<file path="src/rtl/bitstream_loader_pkg.sv">
// Shared types and constants for the serial configuration-chain loader.
// Optional readback is enabled with the BITSTREAM_LOADER_READBACK_EN macro.
package bitstream_loader_pkg;

    // Loader control states
    typedef enum logic [2:0] {
        IDLE  = 3'd0,
        LOAD  = 3'd1,
        SETUP = 3'd2,
        PULSE = 3'd3,
        FALL  = 3'd4,
        DONE  = 3'd5
    } state_t;

    // clk cycles spent on each chain bit: SETUP, PULSE, FALL
    localparam int unsigned PHASES_PER_BIT = 3;

    // Number of words needed to fill a chain
    function automatic int unsigned words_per_load(input int unsigned chain_len,
                                                   input int unsigned word_w);
        return (chain_len + word_w - 1) / word_w;
    endfunction

    // clk cycles from LOAD entry to DONE with no input stalls
    function automatic int unsigned load_cycles(input int unsigned chain_len,
                                                input int unsigned word_w);
        return words_per_load(chain_len, word_w) + PHASES_PER_BIT * chain_len;
    endfunction

endpackage

</file>
<file path="src/rtl/bitstream_loader_serializer.sv">
// Word register, bit counters and optional readback shifter for the loader.
// Readback logic exists only when BITSTREAM_LOADER_READBACK_EN is defined.
module loader_serializer
    import bitstream_loader_pkg::*;
#(
    parameter int unsigned CHAIN_LEN = 24,
    parameter int unsigned WORD_W    = 8
) (
    input  logic              i_clk,
    input  logic              i_rst,
    input  logic              i_start,
    input  logic              i_load,
    input  logic [WORD_W-1:0] i_data,
    input  logic              i_advance,
    input  logic              i_capture,
    input  logic              i_prog_out,
    output logic              o_next_bit_c,
    output logic              o_word_last_c,
    output logic              o_chain_last_c,
    output logic [WORD_W-1:0] o_rb_data,
    output logic              o_rb_valid
);

    localparam int unsigned CNT_W = $clog2(CHAIN_LEN + 1);
    localparam int unsigned POS_W = $clog2(WORD_W + 1);

    logic [WORD_W-1:0] r_word;
    logic [CNT_W-1:0]  r_chain_idx;
    logic [POS_W-1:0]  r_word_pos;

    // Bit 0 goes straight from the bus; later bits come from the remaining-bits register
    assign o_next_bit_c   = i_load ? i_data[0] : r_word[0];
    assign o_word_last_c  = (r_word_pos == POS_W'(WORD_W - 1));
    assign o_chain_last_c = (r_chain_idx == CNT_W'(CHAIN_LEN - 1));

    // Remaining word bits and position counters
    always_ff @(posedge i_clk or posedge i_rst) begin
        if (i_rst) begin
            r_word      <= '0;
            r_chain_idx <= '0;
            r_word_pos  <= '0;
        end else begin
            if (i_start) begin
                r_chain_idx <= '0;
            end else if (i_advance) begin
                r_chain_idx <= r_chain_idx + CNT_W'(1);
            end
            if (i_load) begin
                r_word     <= i_data >> 1;
                r_word_pos <= '0;
            end else if (i_advance) begin
                r_word     <= r_word >> 1;
                r_word_pos <= r_word_pos + POS_W'(1);
            end
        end
    end

`ifdef BITSTREAM_LOADER_READBACK_EN
    logic [WORD_W-1:0] r_rb_shift;
    logic [WORD_W-1:0] r_rb_data;
    logic              r_rb_valid;
    logic [WORD_W-1:0] w_rb_base;
    logic [WORD_W-1:0] w_rb_next;

    // A new readback word starts clean so a partial final word has zero upper bits
    always_comb begin
        w_rb_base = (r_word_pos == '0) ? '0 : r_rb_shift;
        w_rb_next = w_rb_base | (WORD_W'(i_prog_out) << r_word_pos);
    end

    // Capture chain tail before each shift and publish full or final words
    always_ff @(posedge i_clk or posedge i_rst) begin
        if (i_rst) begin
            r_rb_shift <= '0;
            r_rb_data  <= '0;
            r_rb_valid <= 1'b0;
        end else begin
            r_rb_valid <= 1'b0;
            if (i_capture) begin
                r_rb_shift <= w_rb_next;
                if (o_word_last_c || o_chain_last_c) begin
                    r_rb_data  <= w_rb_next;
                    r_rb_valid <= 1'b1;
                end
            end
        end
    end

    assign o_rb_data  = r_rb_data;
    assign o_rb_valid = r_rb_valid;
`else
    logic w_unused_rb;

    assign w_unused_rb = i_capture ^ i_prog_out;
    assign o_rb_data   = '0;
    assign o_rb_valid  = 1'b0;
`endif

endmodule

</file>
<file path="src/rtl/bitstream_loader.sv">
// Serial configuration-chain loader: streams words LSB first into a chain
// using a registered shift clock. Readback: define BITSTREAM_LOADER_READBACK_EN.
module bitstream_loader
    import bitstream_loader_pkg::*;
#(
    parameter int unsigned CHAIN_LEN = 24,
    parameter int unsigned WORD_W    = 8
) (
    input  logic              clk,
    input  logic              rst,
    input  logic              start,
    output logic              busy,
    output logic              done,
    input  logic [WORD_W-1:0] s_data,
    input  logic              s_valid,
    output logic              s_ready,
    output logic              prog_in,
    output logic              prog_clk,
    output logic              prog_en,
    input  logic              prog_out,
    output logic [WORD_W-1:0] rb_data,
    output logic              rb_valid
);

    state_t r_state;
    state_t w_state_next;

    logic r_busy, r_done, r_s_ready, r_prog_in, r_prog_clk, r_prog_en;
    logic w_busy_next, w_done_next, w_s_ready_next, w_prog_in_next;
    logic w_prog_clk_next, w_prog_en_next;
    logic w_xfer, w_next_bit_c, w_word_last_c, w_chain_last_c;

    assign w_xfer = r_s_ready && s_valid;

    loader_serializer #(
        .CHAIN_LEN (CHAIN_LEN),
        .WORD_W    (WORD_W)
    ) u_serializer (
        .i_clk          (clk),
        .i_rst          (rst),
        .i_start        ((r_state == IDLE) && start),
        .i_load         (w_xfer),
        .i_data         (s_data),
        .i_advance      (r_state == FALL),
        .i_capture      (r_state == SETUP),
        .i_prog_out     (prog_out),
        .o_next_bit_c   (w_next_bit_c),
        .o_word_last_c  (w_word_last_c),
        .o_chain_last_c (w_chain_last_c),
        .o_rb_data      (rb_data),
        .o_rb_valid     (rb_valid)
    );

    // State and registered outputs
    always_ff @(posedge clk or posedge rst) begin
        if (rst) begin
            r_state    <= IDLE;
            r_busy     <= 1'b0;
            r_done     <= 1'b0;
            r_s_ready  <= 1'b0;
            r_prog_in  <= 1'b0;
            r_prog_clk <= 1'b0;
            r_prog_en  <= 1'b0;
        end else begin
            r_state    <= w_state_next;
            r_busy     <= w_busy_next;
            r_done     <= w_done_next;
            r_s_ready  <= w_s_ready_next;
            r_prog_in  <= w_prog_in_next;
            r_prog_clk <= w_prog_clk_next;
            r_prog_en  <= w_prog_en_next;
        end
    end

    // Next state; outputs decoded from the next state so they line up with it
    always_comb begin
        w_state_next   = r_state;
        w_prog_in_next = r_prog_in;
        case (r_state)
            IDLE:  if (start) w_state_next = LOAD;
            LOAD: begin
                if (w_xfer) begin
                    w_state_next   = SETUP;
                    w_prog_in_next = w_next_bit_c;
                end
            end
            SETUP: w_state_next = PULSE;
            PULSE: w_state_next = FALL;
            FALL: begin
                if (w_chain_last_c) begin
                    w_state_next = DONE;
                end else if (w_word_last_c) begin
                    w_state_next = LOAD;
                end else begin
                    w_state_next   = SETUP;
                    w_prog_in_next = w_next_bit_c;
                end
            end
            DONE:    w_state_next = IDLE;
            default: w_state_next = IDLE;
        endcase
        w_busy_next     = (w_state_next == LOAD) || (w_state_next == SETUP) ||
                          (w_state_next == PULSE) || (w_state_next == FALL);
        w_prog_en_next  = w_busy_next;
        w_s_ready_next  = (w_state_next == LOAD);
        w_prog_clk_next = (w_state_next == PULSE);
        w_done_next     = (w_state_next == DONE);
    end

    assign busy     = r_busy;
    assign done     = r_done;
    assign s_ready  = r_s_ready;
    assign prog_in  = r_prog_in;
    assign prog_clk = r_prog_clk;
    assign prog_en  = r_prog_en;

endmodule

</file>
<file path="config.mk">
export PLATFORM = ihp-sg13g2
export DESIGN_NAME = bitstream_loader
export DESIGN_NICKNAME = d
export VERILOG_FILES = /design/src/rtl/bitstream_loader_pkg.sv /design/src/rtl/bitstream_loader_serializer.sv /design/src/rtl/bitstream_loader.sv
export SDC_FILE = /design/constraint.sdc
export NUM_CORES = 1
export LEC_CHECK = 0
export BUFFER_PORTS_ARGS = -buffer_cell sg13g2_buf_2
export CAP_MARGIN = 20
export CORE_MARGIN = 20
export CORE_UTILIZATION = 49
export CTS_CLUSTER_DIAMETER = 60
export DETAILED_ROUTE_END_ITERATION = 7
export PLACE_DENSITY = 0.85
export SLEW_MARGIN = 20
export SYNTH_ARGS = -nofsm -noshare
export SYNTH_HDL_FRONTEND = slang
export SYNTH_SLANG_ARGS = --single-unit
export TNS_END_PERCENT = 50
</file>
<file path="constraint.sdc">
create_clock -name clk -period 1 [get_ports clk]
set_clock_uncertainty 0.2 [all_clocks]
set_input_delay 0.15 -clock clk [delete_from_list [all_inputs] [get_ports clk]]
set_output_delay 0.15 -clock clk [all_outputs]
set_load 0.005 [all_outputs]
</file>
# Yosys cells after proc, flatten, opt, wreduce, memory -nomap -nowiden
# Cells that the tools add are included.
# word_totals
regBits	25
input_bits	13
out_inout_bits	15
elab_cells	51
# op_classes
add_sub_neg	2
n_eq_ne	14
mux	16
n_reduce_logical	10
# op_table
op	n
8-bit 2-to-1 mux	2
3-bit case mux with 5 select lines	1
3-bit by 2-bit == test with 1-bit output, second input constant	4
5-bit 2-to-1 mux	2
3-bit == test, second input constant	3
3-bit 2-to-1 mux	3
4-bit 2-to-1 mux	2
3-bit by 1-bit == test with 1-bit output, second input constant	2
2-bit nonzero test	3
5-bit by 1-bit adder with 5-bit output, second input constant	1
5-bit == test, second input constant	1
4-bit by 1-bit adder with 4-bit output, second input constant	1
4-bit by 3-bit == test with 1-bit output, second input constant	1
1-bit 2-to-1 mux	4
2-bit inequality test, second input constant	2
4-bit AND reduction	1
3-bit logical NOT	1
1-bit logical OR	3
1-bit logical AND	2
2-bit 2-to-1 mux	1
2-bit by 1-bit inequality test with 1-bit output, second input constant	1
1-bit case mux with 2 select lines	1

# Longest topological paths before layout
# depth
depth_word	8
ltp_mapped	5
mapped_depth_nobuf	4

# By module
# Synthesis repeated with hierarchy kept, for this count alone.
# unflattened
cells_unflattened	133
area_unflattened_um2	2224.4
# modules_own_cells
mod	instances	cells_per_inst	area_each_um2	seq_area_each_um2
loader_serializer	1	90	1482.4	783.8
bitstream_loader	1	43	742.0	391.9

# Worst setup path after synthesis
# Ideal clock, no wire load.
# synth_timing
path_type	register -> register
from	reg r_s_ready (netlist: s_ready)
to	reg r_prog_in (netlist: prog_in)
setup_ns	0.122
arrival_time_ns	0.788
setup_slack_ns	-0.110
stages_incl_launch_ff	6
path_buffers	1
period_less_slack_ns	1.110
cell_sequence	dfrbpq_1 -> and2_1 -> buf_1 -> a21oi_1 -> nor4_1 -> mux2_1
# synth_between
elab_chain_cells	5
elab_cells_between_ends	8
cone_classes	eq/ne: 1; mux: 5; reduce/logical: 2
# synth_rtl
element	line_no	source
from (decl)	bitstream_loader.sv:28	logic r_busy, r_done, r_s_ready, r_prog_in, r_prog_clk, r_prog_en;
from (signal assigned)	bitstream_loader.sv:68	r_s_ready <= w_s_ready_next;
1-bit logical AND (*)	bitstream_loader.sv:33	assign w_xfer = r_s_ready && s_valid;
1-bit 2-to-1 mux	bitstream_loader_serializer.sv:32	assign o_next_bit_c = i_load ? i_data[0] : r_word[0];
1-bit 2-to-1 mux	bitstream_loader.sv:92	end else if (w_word_last_c) begin
1-bit 2-to-1 mux	bitstream_loader.sv:90	if (w_chain_last_c) begin
1-bit case mux with 2 select lines	bitstream_loader.sv:79	case (r_state)
to (signal assigned)	bitstream_loader.sv:69	r_prog_in <= w_prog_in_next;
to (decl)	bitstream_loader.sv:28	
# Every way passes the cells marked *; elsewhere a longest branch is shown, timed or not. The select of a mux whose other input is x is not followed.
# A chain may end at the register's enable or synchronous reset.

# Worst setup path after layout
# layout_timing
from	reg r_state[0]
to	reg r_prog_in (netlist: prog_in)
# layout_between
elab_chain_cells	3
elab_cells_between_ends	8
cone_classes	eq/ne: 5; mux: 1; reduce/logical: 2
# layout_rtl
element	line_no	source
from (decl)	bitstream_loader.sv:25	state_t r_state;
from (signal assigned)	bitstream_loader.sv:65	r_state <= w_state_next;
3-bit == test / 3-bit by 1-bit == test with 1-bit output (equally long branches)	bitstream_loader.sv:79	
2-bit inequality test (no line) (tied with other cells)	n/a	
4-bit AND reduction (no line)	n/a	
# Parallel ways exist; a longest one is shown, timed or not.

==> out/results.env <==
METAL2_USAGE=0.147
NUM-FILL-CELLS=190
ANTENNADIODECOUNT=0
WIRELENGTH_MM=4.81
GRT_USE_TOTAL=0.0551
CLOCK_TREE_FROM_TRITONCTS='built'
GRT_PASS1_WL_MM=7.14
ROUTED-VIA-COUNT=1148
YS_SEQ_AREA_FRAC=0.515
POST_SYNTHESIS_CELL_TYPE_WITH_THE_LARGEST_COMBINED_AREA='dfrbpq_1'
GLOBALPLACE.CONGESTION=0.506
YS.FLOP_TYPE='dfrbpq_1'
STD_CELL_ROWS=17
CRIT_ARRIVAL_NS=1.02
REGTOREGSETUPSLACK_NS=-0.14
YOSYSWARNINGS=1
WL_PER_CELL_UM=24.9
GROUTE.LAYER.METAL3.USAGE=0.0804
CTS-ROOT-BUF='buf_2'
GRT_PASS1_VIAS=1145
DIEAREA_SQ_UM=11700
DRT.ANTENNA.VIOLATING_NETS=0
INITIAL_UTILIZATION=0.525
TIMING.CRITICAL_PATH.SLOWEST_CELL_DELAY_NS=0.22
VIOLATED_CHECKS='setup timing'
WORSTHOLDSTART='s_data[0]'
FINAL_CORE_UTILIZATION=0.699
DIE_W_UM=108
CTS-HTREE-LEVELS=2
COUNT_OF_TRITONROUTE_ITERATIONS_IN_THE_FIRST_ROUTING_PASS=4
TIMING.CRITICAL_PATH.MODE_CELL='nor4_2'
PORTBUFFERS=17
TAP_CELL_COUNT=0
SYNTHESIS.INSTANCES=129
REPORT.POWER.TOTAL_mW=3.32
WORSTSETUPPATHTYPE='flip-flop to flip-flop'
SYNTH_TOP_CELLS_BY_COUNT='24 x dfrbpq_1, 20 x mux2_1, 14 x buf_1'
REGISTER_CLOCK_PIN_SLEW_ON_THE_REPORTED_WORST_SETUP_AND_HOLD_PATHS_NS=0.07
MAX_FREQ_GHz=0.881
BOUNDARY_PIN_COUNT=28
PERIOD_NEEDED_NS=1.14
YOSYSTOPAREACELLSHARE=0.515
CORE_AREA_SQ_UM=4350
CRITICAL_PATH_RT_NS=0.88
DR.FIRST_ITER.DRC_COUNT=82
DRV.MAX_CAP_VIOLATION_COUNT=0
DRIVE_GT1_FRAC=0.301
TIMING.FINAL.HOLD_VIOLATIONS=0
GRT_MOST_USED_LAYER='Metal2'
DRC=0
MOST_REPEATED_CELL_IN_THE_GATE_LEVEL_NETLIST_AFTER_SYNTHESIS='dfrbpq_1'
VDD_DROP_MAX_mV=8.46
DIEHEIGHT_UM=108
SYNTH.CELL_AREA_SQ_UM=2280
MULTIINPUTGATEAREA_SQ_UM=996
GRT_START_MAX_NET_PINS=9
WORST_SLACK_NS=-0.136
COUNT_OF_FINAL_MAX_SLEW_CHECK_FAILURES=0
GRT.METAL4_USAGE=0.00202
CLOCK_LATENCY_NS=0.20
REGTOREGENDPOINT='prog_in$_DFFE_PP0P_'
PWR_DENSITY_CELL_nW_PER_UM2=1090
HOLD-PATH-ENDPOINT='prog_in$_DFFE_PP0P_'
SEQUENTIAL_CELL_AREA_SQ_UM=1180
VIA_PER_INST=5.95
CRITICAL_PATH.MAX_FANOUT=5
POST_SYNTH.CELL_AREA_AVG_SQ_UM=17.7
FINALSETUPVIOLCOUNT=21
START_KIND='flip-flop'
P_LEAK_nW=105
CRIT_PATH_CELL_TRACE='or2_1, nor4_2, nor4_2, mux2_1'
DP_HPWL_MM=3.26
AREA_GROWTH_PCT=33.0
GRT_REMAINING_OVERFLOW=0
TRITONCTS_BUFFER_COUNT=5
CRITICAL_PATH.REG2REG.STARTPOINT='r_state[0]$_DFF_PP0_'
CRIT_SLOWEST_CELL='dfrbpq_2'
HP-CLASS='input pin to flip-flop'
RESULT_OF_THE_RUN='finished with violations'
TIMING.MAX_SLEW.REL_SLACK=0.917
CRIT_PATH_CAPTURE_TYPE='flip-flop'
MIN_PERIOD_OVER_PERIOD=1.14
NUMCLOCKSINKS=24
SYNTH_CELL_TYPE_COUNT=22
TIMING_WORST_SLEW_PIN_VALUE_NS=0.208
DETAILEDPLACE.WORSTSLACK_NS=-0.148
POST_SYNTH_MAIN_AREA_CONTRIBUTORS='dfrbpq_1 51%, mux2_1 16%, buf_1 4.4%, nor2_1 2.9%, nor3_1 2.8%'
GRT_SETUP_UNREPAIRED='true'
YS_SEQ_ELEMENTS=24
WORSTHOLDPATHCELLS=3
ANTENNA_VIOLATIONS_BEFORE_REPAIR=0
R2R.WORST_PATH.CELLS=4
MAX_FANOUT_VIOLATION_COUNT=0
NETS=205
CLOCKBUFFERDEPTH=2
==> how the worst max path moves through the flow <==
stage	end	from
after floorplan	prog_in$_DFFE_PP0P_	s_ready$_DFF_PP0_
after global placement	prog_in$_DFFE_PP0P_	r_state[0]$_DFF_PP0_
after detailed placement	prog_in$_DFFE_PP0P_	r_state[0]$_DFF_PP0_
after CTS	prog_in$_DFFE_PP0P_	r_state[0]$_DFF_PP0_
after global routing	u_serializer.r_word_pos[3]$_DFFE_PP0P_	r_state[0]$_DFF_PP0_
final	prog_in$_DFFE_PP0P_	r_state[0]$_DFF_PP0_
==> through the flow <==
step                hold slack (ns)  cell area [sq um]  cells  setup TNS, ns
floorplan                    0.0603               2380    137         -0.190
global placement             0.0766               2700    171         -0.910
detailed placement            0.107               2700    171          -1.55
CTS                          0.0296               2950    188         -0.629
global route                 0.0197               3040    193          -2.73
finish                       0.0349               3040    193          -1.60
==> layout by cell type (no fill, tap or decap), types with 4 or more instances in the layout <==
master,instances
nor2_1,5
tielo,9
buf_8,6
o21ai_1,6
nor4_2,4
nor3_1,6
nor2_2,4
buf_1,25
dfrbpq_2,5
dfrbpq_1,19
nor2b_1,4
buf_2,32
nand2_1,5
inv_1,8
a22oi_1,4
mux2_1,20
nand3_1,4
dlygate4sd3_1,7
==> cell families (layout without fill, tap and decap cells) <==
| group | after synthesis | in the layout | share of synthesized area |
|---|---|---|---|
| AND/OR/NAND/NOR | 44 | 44 | 0.175 |
| XOR/XNOR | 4 | 4 | 0.0254 |
| buffers and inverters | 24 | 80 | 0.0723 |
| flip-flops | 24 | 24 | 0.515 |
| other | 1 | 9 | 0.00318 |
| multiplexers | 20 | 20 | 0.159 |
| AO/OA/AOI/OAI | 12 | 12 | 0.0508 |
==> flip-flops by register name, indices dropped and copies added, names as in the netlist <==
| register | count |
|---|---|
| prog_clk | 1 |
| s_ready | 1 |
| done | 1 |
| prog_en | 1 |
| u_serializer.r_word | 7 |
| u_serializer.r_word_pos | 4 |
| prog_in | 1 |
| r_state | 3 |
| u_serializer.r_chain_idx | 5 |
==> layout make-up <==
| type | instances | area share |
|---|---|---|
| multi-input cells | 80 | 0.328 |
| repair buffers | 63 | 0.222 |
| flip-flops and latches | 24 | 0.390 |
| inverters | 9 | 0.0167 |
| tie cells | 9 | 0.0215 |
| clock buffers | 8 | 0.0221 |
==> report_power, final <==
group,switching [mW],total [mW],internal [mW]
Sequential,0.122,1.84,1.72
Combinational,0.530,1.15,0.622
Clock,0.195,0.328,0.134
Total,0.847,3.32,2.47
==> per-layer routing <==
metal / wire length, um / part of all wire
Metal2: 2540 / 0.53
Metal5: 0 / 0
Metal3: 1950 / 0.41
Metal4: 322 / 0.067
==> worst max-delay path, delay by kind of cell, from the launching register on <==
kind / cells / cell delay (ns)
flops: 1 / 0.22
mux: 1 / 0.14
simple gates: 3 / 0.46
==> timing repair <==
item                       4_1_cts  5_1_grt
setup endpoints to repair       21       23
pin swaps                        9       12
setup buffers                    2        5
hold buffers                     7        0
gates resized for setup         12       11
hold endpoints to repair         7        0
(Power assumes the default switching activity.)
